--- config.mk ---
export PLATFORM = asap7
export DESIGN_NAME = mult_share_arbiter
export DESIGN_NICKNAME = d
export VERILOG_FILES = /design/src/rtl/mult_share_arbiter.sv
export SDC_FILE = /design/constraint.sdc
export NUM_CORES = 1
export LEC_CHECK = 0
export ABC_AREA = 0
export BUFFER_PORTS_ARGS = -buffer_cell BUFx3_ASAP7_75t_R
export CORE_MARGIN = 1
export CORE_UTILIZATION = 50
export CORNER = BC
export CTS_BUF_LIST = BUFx16f_ASAP7_75t_R
export CTS_CLUSTER_DIAMETER = 10
export DETAILED_ROUTE_END_ITERATION = 8
export PLACE_DENSITY = 0.85
export RECOVER_POWER = 50
export SYNTH_ARGS = -nofsm -noshare
export SYNTH_HDL_FRONTEND = slang
export SYNTH_SLANG_ARGS = --single-unit
--- constraint.sdc ---
# times in ps, capacitances in fF
create_clock -name clk -period 390 [get_ports clk]
set_clock_uncertainty 10 [all_clocks]
set_input_delay 58.5 -clock clk [delete_from_list [all_inputs] [get_ports clk]]
set_output_delay 58.5 -clock clk [all_outputs]
set_load 0.5 [all_outputs]
--- src/rtl/mult_share_arbiter.sv ---
// mult_share_arbiter
// Round-robin sharing of one external fixed-point multiplier among NUM_REQ
// requesters. Each accepted request runs IDLE -> EXEC -> RESP -> IDLE: the
// multiplier is enabled during EXEC, and its result is registered and returned
// to the owner as a one-cycle tagged pulse during RESP.
module mult_share_arbiter #(
   parameter int NUM_REQ = 4,
   parameter int ID_W    = 2
) (
   input  logic                  clk,
   input  logic                  rst,
   input  logic [NUM_REQ-1:0]    req_valid,
   input  logic [16*NUM_REQ-1:0] req_op_a,
   input  logic [16*NUM_REQ-1:0] req_op_b,
   output logic [NUM_REQ-1:0]    req_ready,
   output logic [NUM_REQ-1:0]    rsp_valid,
   output logic [ID_W-1:0]       rsp_id,
   output logic [15:0]           rsp_data,
   output logic                  rsp_overflow,
   output logic                  ovf_sticky,
   input  logic                  ovf_clr,
   output logic                  busy,
   output logic                  mul_enable,
   output logic [15:0]           mul_op_a,
   output logic [15:0]           mul_op_b,
   input  logic [15:0]           mul_out,
   input  logic                  mul_overflow
);

   typedef enum logic [1:0] {
      ST_IDLE = 2'd0,
      ST_EXEC = 2'd1,
      ST_RESP = 2'd2
   } state_t;

   state_t               state_q, state_d;
   logic [ID_W-1:0]      rr_ptr_q, rr_ptr_d;
   logic [ID_W-1:0]      owner_q, owner_d;
   logic [15:0]          mul_op_a_q, mul_op_a_d;
   logic [15:0]          mul_op_b_q, mul_op_b_d;
   logic [NUM_REQ-1:0]   rsp_valid_q, rsp_valid_d;
   logic [ID_W-1:0]      rsp_id_q, rsp_id_d;
   logic [15:0]          rsp_data_q, rsp_data_d;
   logic                 rsp_overflow_q, rsp_overflow_d;
   logic                 ovf_sticky_q, ovf_sticky_d;

   logic [15:0]          op_a_arr [NUM_REQ];
   logic [15:0]          op_b_arr [NUM_REQ];
   logic                 win_found;
   logic [ID_W-1:0]      win_idx;

   // Unpack the flat operand buses into one 16-bit word per requester
   for (genvar gi = 0; gi < NUM_REQ; gi++) begin : g_unpack
      assign op_a_arr[gi] = req_op_a[16*gi +: 16];
      assign op_b_arr[gi] = req_op_b[16*gi +: 16];
   end

   // Round-robin search: first valid requester after the last one served
   always_comb begin
      int              cand;
      logic [ID_W-1:0] cand_idx;
      win_found = 1'b0;
      win_idx   = '0;
      cand      = 0;
      cand_idx  = '0;
      for (int off = 1; off <= NUM_REQ; off++) begin
         cand     = (int'(rr_ptr_q) + off) % NUM_REQ;
         cand_idx = ID_W'(cand);
         if (!win_found && req_valid[cand_idx]) begin
            win_found = 1'b1;
            win_idx   = cand_idx;
         end
      end
   end

   // Grant is combinational so the winner sees ready in the same IDLE cycle
   always_comb begin
      req_ready = '0;
      if (state_q == ST_IDLE && win_found) begin
         req_ready = {{(NUM_REQ-1){1'b0}}, 1'b1} << win_idx;
      end
   end

   // Next-state and datapath capture for the three-phase operation
   always_comb begin
      state_d        = state_q;
      rr_ptr_d       = rr_ptr_q;
      owner_d        = owner_q;
      mul_op_a_d     = mul_op_a_q;
      mul_op_b_d     = mul_op_b_q;
      rsp_valid_d    = '0;
      rsp_id_d       = rsp_id_q;
      rsp_data_d     = rsp_data_q;
      rsp_overflow_d = rsp_overflow_q;
      ovf_sticky_d   = ovf_sticky_q;

      // Clear first so a same-edge overflow capture below takes precedence
      if (ovf_clr) begin
         ovf_sticky_d = 1'b0;
      end

      case (state_q)
         ST_IDLE: begin
            if (win_found) begin
               mul_op_a_d = op_a_arr[win_idx];
               mul_op_b_d = op_b_arr[win_idx];
               owner_d    = win_idx;
               rr_ptr_d   = win_idx;
               state_d    = ST_EXEC;
            end
         end
         ST_EXEC: begin
            rsp_data_d     = mul_out;
            rsp_overflow_d = mul_overflow;
            rsp_id_d       = owner_q;
            rsp_valid_d    = {{(NUM_REQ-1){1'b0}}, 1'b1} << owner_q;
            if (mul_overflow) begin
               ovf_sticky_d = 1'b1;
            end
            state_d        = ST_RESP;
         end
         ST_RESP: begin
            state_d = ST_IDLE;
         end
         default: begin
            state_d = ST_IDLE;
         end
      endcase
   end

   // State and result registers; reset abandons any operation in flight
   always_ff @(posedge clk or posedge rst) begin
      if (rst) begin
         state_q        <= ST_IDLE;
         rr_ptr_q       <= ID_W'(NUM_REQ - 1);
         owner_q        <= '0;
         mul_op_a_q     <= '0;
         mul_op_b_q     <= '0;
         rsp_valid_q    <= '0;
         rsp_id_q       <= '0;
         rsp_data_q     <= '0;
         rsp_overflow_q <= 1'b0;
         ovf_sticky_q   <= 1'b0;
      end else begin
         state_q        <= state_d;
         rr_ptr_q       <= rr_ptr_d;
         owner_q        <= owner_d;
         mul_op_a_q     <= mul_op_a_d;
         mul_op_b_q     <= mul_op_b_d;
         rsp_valid_q    <= rsp_valid_d;
         rsp_id_q       <= rsp_id_d;
         rsp_data_q     <= rsp_data_d;
         rsp_overflow_q <= rsp_overflow_d;
         ovf_sticky_q   <= ovf_sticky_d;
      end
   end

   assign busy         = (state_q != ST_IDLE);
   assign mul_enable   = (state_q == ST_EXEC);
   assign mul_op_a     = mul_op_a_q;
   assign mul_op_b     = mul_op_b_q;
   assign rsp_valid    = rsp_valid_q;
   assign rsp_id       = rsp_id_q;
   assign rsp_data     = rsp_data_q;
   assign rsp_overflow = rsp_overflow_q;
   assign ovf_sticky   = ovf_sticky_q;

endmodule

==> results by group, run 1 <==
Cells and area
  – Fillers: 580
  – Most frequent cells in the layout: BUFx3, AO21x1, INVx1
  – Antenna cells: 0
  – Register area: 23.5 µm²
  – Share of cells above drive strength 1: 0.517
  – Final #Nets: 840
  – Area Overhead vs Synth: 42.9%
  – Most common cell after layout, fill and taps aside: BUFx3
  – Multi-input logic area: 26.6 µm²
  – Fin area: 80.4 µm²

Die
  – Die width: 12.6 µm
  – Initial Utilization: 0.521
  – Die Y: 12.6 µm
  – Die area: 159 µm²
  – I/O Pins: 214
  – Row cnt: 38
  – Core Area: 108 µm²

STA
  – Setup ws final: 40.8 ps
  – Worst Max-Slew Pin Slew: 224 ps
  – Hold Fails Final Rpt: 0
  – Hold slack: 24.4 ps
  – Fin Setup TNS: 0 ps
  – Final Max Slew Viols: 0
  – Slew margin rel.: 0.300
  – Fmax: 2860 MHz
  – Final setup violating endpoints: 0
  – Crit share post-route: 0.895
  – Fin crit period: 349 ps
  – RSZ-0062 raised after global routing: false

Place
  – Final HPWL DP: 1250 µm
  – GPL Wtd Cong: 0.581
  – Port bufs: 213
  – Area after DPL: 77.5 µm²
  – Setup WS pre-CTS: 69.3 ps

Routing
  – 1st-iter DRT viols: 81
  – Vias per Instance: 6.73
  – Via Count: 5,178
  – Post-route ant nets: 0
  – Residual DRC: 0
  – Wire length on M4: 205 µm
  – DR pass1 iterations: 4
  – DRT Wirelength: 1620 µm
  – WL M2: 501 µm
  – Routed WL per cell: 2.10 µm
  – M3 wire length: 752 µm

Min path
  – Hold Path Stages: 2
  – Min-delay src: mul_out[14]
  – Hold EP: rsp_data[14]
  – Worst Hold Class: input port to flop

Worst setup path
  – Worst-case reg-to-reg path depth: 6
  – Worst setup EP type: output port
  – R2r endpoint: mul_op_b[14]
  – Crit Path Max Fanout: 38
  – FF-to-FF Start: rr_ptr_q[1]
  – Internal reg-to-reg setup slack: 105 ps
  – Startpoint types: input port
  – WS Path Type: input port to output port
  – WP data required: 322 ps
  – Crit path DAT: 281 ps

Power and ir drop
  – VDD IR-drop max: 10,100 µV
  – Final Power: 1.77 mW
  – Power Dens Cells: 22,100 mW/mm²
  – Leak Pwr: 43.1 nW

Yosys
  – Post-synth ARST share: 1.00
  – Sequential share of the synthesized area: 0.418
  – Synth Flop Type: DFFASRHQNx1
  – Mapped Avg Cell Area: 0.130 µm²
  – Yosys reg bits: 62
  – Cell Area, Synth: 56.2 µm²
  – Cells after synthesis: 432
  – Yosys warns: 1
  – Netlist cell types: 26

Clock network
  – H-tree Lvls: 3
  – Post_cts resized: 0
  – TritonCTS Buffers: 9
  – CTS root buf: BUFx16f
  – Longest Clk Path Bufs: 2
  – CTS Sinks: 62
  – Reg clk slew, reported paths: 9 ps
  – Worst-Skew Late Latency: 36 ps
  – CTS tree: done
  – Postcts setup bufs: 0
  – # hold bufs at CTS: 0

Global routing
  – First-pass GRT wire length: 2520 µm
  – Tot GR Track Use: 0.122
  – GR Overflow Total: 0
  – Largest net degree at the start of global routing: 39
  – Vias in the first global route: 5,169

Job
  – Max-Cap Viols: 0

Outcome
  – Status: complete, no violations
==> kinds of logic after synthesis <==
group                  after synthesis  share of synthesized area
AOI/OAI and AO/OA                  179                      0.337
buffers and inverters              105                      0.108
and+or+nand+nor                     85                      0.137
DFF                                 62                      0.418
other                                1                   0.000778
==> worst max-delay path: stages <==
cell,delay [ps]
BUFx3,13
OR4x1,29
NAND3x1,14
BUFx2,52
INVx1,21
AND2x2,48
AND2x2,28
BUFx3,12
==> registers in the layout, indices dropped and copies added, names as in the netlist <==
| register | count |
|---|---|
| mul_op_a | 16 |
| mul_op_b | 16 |
| ovf_sticky | 1 |
| owner_q | 2 |
| rr_ptr_q | 2 |
| rsp_data | 16 |
| rsp_id | 2 |
| rsp_overflow | 1 |
| rsp_valid | 4 |
| state_q | 2 |
==> Yosys cell counts (2+ instances only) <==
| cell type | instances | area (µm²) |
|---|---|---|
| INVx1 | 69 | 3.02 |
| BUFx6f | 4 | 0.583 |
| AOI21x1 | 3 | 0.350 |
| OR3x1 | 3 | 0.262 |
| AO21x1 | 87 | 7.61 |
| AO221x2 | 28 | 4.49 |
| AND2x2 | 36 | 3.15 |
| AO32x1 | 2 | 0.233 |
| BUFx2 | 21 | 1.53 |
| BUFx3 | 10 | 0.875 |
| AND3x1 | 36 | 3.15 |
| DFFASRHQNx1 | 62 | 23.5 |
| AO221x1 | 3 | 0.437 |
| NAND2x1 | 4 | 0.350 |
| OA21x2 | 53 | 5.41 |
==> through the flow <==
| step | util | instances |
|---|---|---|
| 6_report | 0.744 | 769 |
| 5_1_grt | 0.744 | 769 |
| 4_1_cts | 0.749 | 769 |
| 3_5_place_dp | 0.718 | 753 |
| 3_3_place_gp | 0.715 | 752 |
| 2_1_floorplan | - | 493 |
==> per-layer routing <==
layer | vias up | part of all wire | GRT usage
M2 | 2648 | 0.31 | 0.241
M1 | 1933 | - | -
M4 | 146 | 0.13 | 0.0530
M3 | 451 | 0.47 | 0.239
M6 | 0 | 0 | 0
M7 | - | 0 | 0
M5 | 0 | 0.097 | 0.0715
==> worst max path at each step <==
| stage | cells after the start | endpoint | from |
|---|---|---|---|
| floorplan | 6 | req_ready[2] | req_valid[0] |
| global placement | 7 | req_ready[1] | req_valid[3] |
| detailed placement | 7 | req_ready[1] | req_valid[3] |
| CTS | 6 | req_ready[1] | rr_ptr_q[1] |
| global route | 6 | req_ready[3] | rr_ptr_q[1] |
| finish | 8 | req_ready[1] | req_valid[0] |
==> area by class of cell <==
| type | count | share of cell area |
|---|---|---|
| Tap cell | 76 | 0.0276 |
| Inverter | 70 | 0.0383 |
| Sequential cell | 62 | 0.292 |
| Timing Repair Buffer | 219 | 0.235 |
| Clock inverter | 7 | 0.00617 |
| Tie cell | 62 | 0.0337 |
| Multi-Input combinational cell | 264 | 0.331 |
| Clock buffer | 9 | 0.0359 |
==> power by group <==
| part | switching (mW) | internal [mW] |
|---|---|---|
| Clock | 0.118 | 0.217 |
| Combinational | 0.433 | 0.545 |
| Sequential | 0.0482 | 0.411 |
(Power assumes the default switching activity.)
==> inputs of run 2 (changes only) <==
- REMOVE_ABC_BUFFERS: unset -> 1
==> results by group, run 2 (same netlist as run 1, synthesis figures left out) <==
Cells and area
  – Share of cells above drive strength 1: 0.519 (was 0.517)
  – Fin area: 80.5 µm² (was 80.4 µm²)
  – Fillers: 621 (was 580)
  – Area Overhead vs Synth: 43.2% (was 42.9%)
  – Multi-input logic area: 26.6 µm² (unchanged)
  – Most common cell after layout, fill and taps aside: BUFx3 (unchanged)
  – Final #Nets: 842 (was 840)
  – Fin cells: 771 (was 769)
  – Register area: 23.5 µm² (unchanged)
  – Antenna cells: 0 (unchanged)
  – Most frequent cells in the layout: BUFx3, AO21x1, INVx1 (unchanged)

STA
  – Final setup violating endpoints: 0 (unchanged)
  – RSZ-0062 raised after global routing: false (unchanged)
  – Fin crit period: 326 ps (was 349 ps)
  – Crit share post-route: 0.835 (was 0.895)
  – Worst Max-Slew Pin Slew: 225 ps (was 224 ps)
  – Slew margin rel.: 0.297 (was 0.300)
  – Hold slack: 26.5 ps (was 24.4 ps)
  – Fmax: 3070 MHz (was 2860 MHz)
  – Hold Fails Final Rpt: 0 (unchanged)
  – Fin Setup TNS: 0 ps (unchanged)
  – Final Max Slew Viols: 0 (unchanged)

Worst setup path
  – Worst-case reg-to-reg path depth: 5 (was 6)
  – Crit Path Max Fanout: 34 (was 38)
  – Critical-path cell list: NAND2x1 > OA21x2 > OA21x2 > NAND2x2 > AND2x2 > BUFx3 (was BUFx3 > OR4x1 > NAND3x1 > BUFx2 > INVx1 > AND2x2 > AND2x2 > BUFx3)
  – WP data required: 322 ps (about the same)
  – Buffers & Inverters on Critical Path: 1 (was 4)
  – Crit path depth: 6 (was 8)
  – Startpoint types: flop (was input port)
  – Crit path max-delay cell type: DFFASRHQNx1 (was BUFx2)
  – CP top delay family: simple AND/OR/NAND/NOR gates (unchanged)
  – Most frequent cell on the critical path: OA21x2
  – Worst setup EP type: output port (unchanged)
  – Crit-path max cell delay: 58 ps (was 52 ps)
  – Crit path DAT: 257 ps (was 281 ps)
  – WS Path Type: flop to output port (was input port to output port)

Die
  – Row cnt: 38 (unchanged)
  – Die width: 12.6 µm (unchanged)
  – I/O Pins: 214 (unchanged)
  – Initial Utilization: 0.521 (unchanged)
  – Die area: 159 µm² (unchanged)
  – Core Area: 108 µm² (unchanged)
  – Die Y: 12.6 µm (unchanged)

Clock network
  – Worst-Skew Late Latency: 37 ps (was 36 ps)
  – Reg clk slew, reported paths: 8 ps (was 9 ps)
  – Post_cts resized: 0 (unchanged)
  – H-tree Lvls: 3 (unchanged)
  – CTS root buf: BUFx16f (unchanged)
  – CTS tree: done (unchanged)
  – TritonCTS Buffers: 9 (unchanged)
  – CTS Sinks: 62 (unchanged)
  – Longest Clk Path Bufs: 2 (unchanged)
  – # hold bufs at CTS: 0 (unchanged)
  – Postcts setup bufs: 0 (unchanged)

Global routing
  – GR Overflow Total: 0 (unchanged)
  – M3 Use GR: 0.217 (was 0.239)
  – GRT busiest layer: M2 (unchanged)
  – First-pass GRT wire length: 2480 µm (was 2520 µm)
  – M2 Use GR: 0.243 (was 0.241)
  – Vias in the first global route: 4,986 (was 5,169)
  – M4 Track Usage GR: 0.0740 (was 0.0530)
  – Tot GR Track Use: 0.119 (was 0.122)
  – Largest net degree at the start of global routing: 37 (was 39)

Place
  – GPL Wtd Cong: 0.574 (was 0.581)
  – Final HPWL DP: 1220 µm (was 1250 µm)
  – Area after DPL: 77.6 µm² (was 77.5 µm²)
  – Placed insts: 755 (was 753)
  – Port bufs: 213 (unchanged)

Routing
  – DRT Wirelength: 1550 µm (was 1620 µm)
  – DR pass1 iterations: 4 (unchanged)
  – Routed WL per cell: 2.01 µm (was 2.10 µm)
  – Post-route ant nets: 0 (unchanged)
  – WL M2: 503 µm (was 501 µm)
  – Vias per Instance: 6.67 (was 6.73)
  – Residual DRC: 0 (unchanged)
  – M3 wire length: 676 µm (was 752 µm)
  – Via Count: 5,139 (was 5,178)
  – Wire length on M4: 249 µm (was 205 µm)
  – 1st-iter DRT viols: 62 (was 81)

Job
  – Max-Cap Viols: 0 (unchanged)

Power and ir drop
  – Clock group share of total power: 0.188 (was 0.189)
  – Int Power: 1.18 mW (was 1.17 mW)
  – Gate power share: 0.553 (was 0.552)
  – Sw Ratio: 0.335 (was 0.338)
  – Leak Pwr: 43.2 nW (was 43.1 nW)
  – VDD IR-drop max: 10,600 µV (was 10,100 µV)
  – Register share of total power: 0.258 (was 0.259)
  – NetSw: 0.593 mW (was 0.599 mW)
  – Power Dens Cells: 22,000 mW/mm² (was 22,100 mW/mm²)

Min path
  – Worst Hold Class: input port to flop (unchanged)
  – Hold Path Stages: 2 (unchanged)

Outcome
  – Status: complete, no violations (unchanged)
-- run 2: cell types whose count changed in the layout (fill, tap and decap cells not counted) --
cell     delta
BUFx3       +3
INVx2       +2
BUFx12      +1
BUFx12f     -1
BUFx2       -1
INVx1       -1
INVx3       -1
-- run 2: path summary, 6_finish.rpt --
path | endpoint | startpoint | slack (ps)
max in group asynchronous | rsp_valid[3] | rst | 188
worst max-delay path | req_ready[1] | rr_ptr_q[1] | 64
worst min-delay path | rsp_data[6] | mul_out[6] | 27
worst min register to register | rr_ptr_q[0] | rr_ptr_q[0] | 31
worst max register to register | mul_op_b[1] | rr_ptr_q[1] | 125
min in group asynchronous | rsp_data[2] | rst | 64
-- run 2: per-layer routing --
layer	up-vias	share of wire
M3	471	0.44
M1	1937	-
M4	118	0.16
M2	2613	0.33
M5	0	0.077
M6	0	0
M7	-	0
-- run 2: final cells by class --
type | count | share of cell area
tap | 76 | 0.0275
inverter | 70 | 0.0382
sequential | 62 | 0.292
multi-input combinational | 264 | 0.331
timing repair buffer | 221 | 0.236
clock buffer | 9 | 0.0359
tie | 62 | 0.0337
clock inverter | 7 | 0.00616
-- run 2: power groups by stage --
stage                     registers [mW]  clock network (mW)  logic, mW
after floorplan                    0.464                   0      0.679
after global placement             0.458                   0      0.988
after detailed placement           0.460                   0      0.998
after CTS                          0.457               0.334       1.00
after global routing               0.463               0.343       1.02
final                              0.457               0.333      0.978
-- run 2: through the flow --
stage	utilization	setup WS [ps]	total power, mW
4_1_cts	0.750	68.0	1.79
3_3_place_gp	0.716	93.5	1.45
3_5_place_dp	0.718	90.4	1.46
5_1_grt	0.745	57.8	1.83
6_report	0.745	64.3	1.77
2_1_floorplan	-	42.9	1.14
==> inputs of run 3 (changes only) <==
- ABC_AREA: 0 -> 1
- CORE_UTILIZATION: 50 -> 46
- PLACE_DENSITY: 0.85 -> 0.79
- clock period: 390 -> 270 ps (I/O delays scaled with it)
==> results by group, run 3 <==
Outcome
  – Status: finished with violations (was complete, no violations)
  – Failing checks: negative setup slack

Global routing
  – M4 Track Usage GR: 0.0598 (was 0.0740)
  – First-pass GRT wire length: 2870 µm (was 2480 µm)
  – Largest net degree at the start of global routing: 37 (unchanged)
  – GR Overflow Total: 0 (unchanged)
  – GRT busiest layer: M2 (unchanged)
  – M2 Use GR: 0.232 (was 0.243)
  – Vias in the first global route: 5,831 (was 4,986)
  – Tot GR Track Use: 0.108 (was 0.119)
  – M3 Use GR: 0.204 (was 0.217)

Clock network
  – TritonCTS Buffers: 9 (unchanged)
  – H-tree Lvls: 3 (unchanged)
  – CTS tree: done (unchanged)
  – Reg clk slew, reported paths: 8 ps (about the same)
  – # hold bufs at CTS: 0 (unchanged)
  – Longest Clk Path Bufs: 2 (unchanged)
  – Worst-Skew Late Latency: 36 ps (was 37 ps)
  – CTS root buf: BUFx16f (unchanged)
  – CTS Sinks: 62 (unchanged)

Routing
  – DRT Wirelength: 1860 µm (was 1550 µm)
  – DR pass1 iterations: 4 (unchanged)
  – 1st-iter DRT viols: 121 (was 62)
  – Vias per Instance: 6.19 (was 6.67)
  – Via Count: 6,015 (was 5,139)
  – Post-route ant nets: 0 (unchanged)
  – Routed WL per cell: 1.92 µm (was 2.01 µm)
  – Residual DRC: 0 (unchanged)

Yosys
  – Yosys warns: 1 (unchanged)
  – Count leader, synth: NAND2x1 (was AO21x1)
  – Mapped Avg Cell Area: 0.121 µm² (was 0.130 µm²)
  – Yosys reg bits: 62 (unchanged)
  – Netlist cell types: 21 (was 26)
  – Synth Flop Type: DFFASRHQNx1 (unchanged)
  – Post-synth ARST share: 1.00 (unchanged)
  – Cell Area, Synth: 69.2 µm² (was 56.2 µm²)
  – Cells after synthesis: 574 (was 432)
  – Top-area cell type share of the netlist area: 0.340 (was 0.418)
  – Area leader, netlist: DFFASRHQNx1 (unchanged)
  – Sequential share of the synthesized area: 0.340 (was 0.418)
  – Synth top area cells: DFFASRHQNx1, OAI21x1, AOI21x1 (was DFFASRHQNx1, AO21x1, OA21x2)
  – Most instantiated cells after synthesis: NAND2x1, INVx1, AND2x2 (was AO21x1, INVx1, DFFASRHQNx1)

Cells and area
  – Final #Nets: 1,028 (was 842)
  – Most common cell after layout, fill and taps aside: BUFx3 (unchanged)
  – Fillers: 796 (was 621)
  – Area Overhead vs Synth: 46.4% (was 43.2%)
  – Register area: 23.5 µm² (unchanged)
  – Most frequent cells in the layout: BUFx3, NAND2x1, INVx1 (was BUFx3, AO21x1, INVx1)
  – Multi-input logic area: 40.1 µm² (was 26.6 µm²)
  – Fin cells: 971 (was 771)
  – Antenna cells: 0 (unchanged)
  – Share of cells above drive strength 1: 0.431 (was 0.519)
  – Final Util: 0.683 (was 0.745)

STA
  – Fin crit period: 304 ps
  – RSZ-0062 raised after global routing: true (was false)
  – Hold Fails Final Rpt: 0 (unchanged)
  – Slew margin rel.: 0.258 (was 0.297)
  – Final setup violating endpoints: 38 (was 0)
  – Fin Setup TNS: -617 ps (was 0 ps)
  – Final Max Slew Viols: 0 (unchanged)
  – Worst Max-Slew Pin Slew: 238 ps (was 225 ps)
  – Setup ws final: -34.5 ps (was 64.3 ps)
  – Crit share post-route: 1.13
  – Fmax: 3280 MHz

Worst setup path
  – Crit path DAT: 254 ps (was 257 ps)
  – WS Path Type: flop to output port (unchanged)
  – WP data required: 220 ps (was 322 ps)
  – Worst setup EP type: output port (unchanged)
  – Startpoint types: flop (unchanged)
  – Crit Path Max Fanout: 5 (was 34)

Die
  – Die area: 204 µm² (was 159 µm²)
  – Initial Utilization: 0.467 (was 0.521)
  – I/O Pins: 214 (unchanged)
  – Die Y: 14.3 µm (was 12.6 µm)
  – Core Area: 148 µm² (was 108 µm²)
  – Die width: 14.3 µm (was 12.6 µm)
  – Row cnt: 45 (was 38)

Min path
  – Worst Hold Class: input port to flop (unchanged)

Place
  – Port bufs: 213 (unchanged)
  – Final HPWL DP: 1460 µm (was 1220 µm)
  – GPL Wtd Cong: 0.586 (was 0.574)
  – Setup WS pre-CTS: -0.344 ps (was 90.4 ps)
  – Placed insts: 934 (was 755)

Job
  – Max-Cap Viols: 0 (unchanged)
[run 3: cell types whose count changed after synthesis, moves of 5 or more]
cell / before / now
NAND2x1: 4 / 87
OAI21x1: 1 / 70
AOI21x1: 3 / 69
AO21x1: 87 / 22
OA21x2: 53 / 2
NOR2x1: 0 / 46
AND2x2: 36 / 71
AO221x2: 28 / 0
AND3x1: 36 / 25
BUFx2: 21 / 27
BUFx3: 10 / 4
INVx1: 69 / 74
[run 3: logic make-up after synthesis]
| family | after synthesis | synth area share |
|---|---|---|
| flip-flops | 62 | 0.340 |
| AO/OA/AOI/OAI | 163 | 0.265 |
| other | 1 | 0.000632 |
| AND/OR/NAND/NOR | 233 | 0.298 |
| XOR/XNOR | 1 | 0.00232 |
| buffers and inverters | 114 | 0.0950 |
[run 3: through the flow]
stage                     hold WS [ps]  area, µm²
after floorplan                   34.0       68.7
after global placement            35.1       93.8
after detailed placement          36.1       93.8
after CTS                         9.75       97.9
after global routing              10.4        101
final                             10.8        101
[run 3: area by class of cell]
class | instances | share of cell area
inverter | 76 | 0.0340
tap | 90 | 0.0259
timing repair buffer | 268 | 0.253
clock buffer | 9 | 0.0285
sequential | 62 | 0.232
multi-input combinational | 397 | 0.396
clock inverter | 7 | 0.00417
tie | 62 | 0.0268
[run 3: metal layers]
| metal | wire (µm) | share of wire |
|---|---|---|
| M7 | 0 | 0 |
| M4 | 277 | 0.15 |
| M6 | 0 | 0 |
| M5 | 76 | 0.041 |
| M2 | 631 | 0.34 |
| M3 | 874 | 0.47 |
[run 3: worst paths after layout]
kind | from | endpoint | slack, ps | cells past startpoint
min in group asynchronous | rst | mul_op_a[2] | 56 | 2
max in group asynchronous | rst | rsp_valid[0] | 93 | 3
hold / removal | ovf_clr | ovf_sticky | 11 | 3
setup reg to reg | rr_ptr_q[0] | mul_op_b[12] | -20 | 15
setup / recovery | rr_ptr_q[0] | req_ready[0] | -34 | 12
hold reg to reg | owner_q[0] | rsp_valid[0] | 36 | 1
[run 3: worst max-delay path: stages (launching register included)]
cell         delay (ps)
DFFASRHQNx1          47
BUFx6f               21
INVx5                10
NAND2x1              14
AOI21x1              15
INVx1                10
NAND2x1              14
AOI21x1              12
OAI21x1              20
INVx2                12
NAND2x2              14
NOR2x1               11
BUFx3                14
[run 3: timing repair]
item	4_1_cts	5_1_grt
gates resized for setup	5	50
gates cloned	0	7
setup buffers	7	7
pin swaps	6	26
setup endpoints to repair	6	38
Power of run 3 is not shown: default switching activity piles up to over one toggle a cycle in this logic, so the estimate is an artifact.
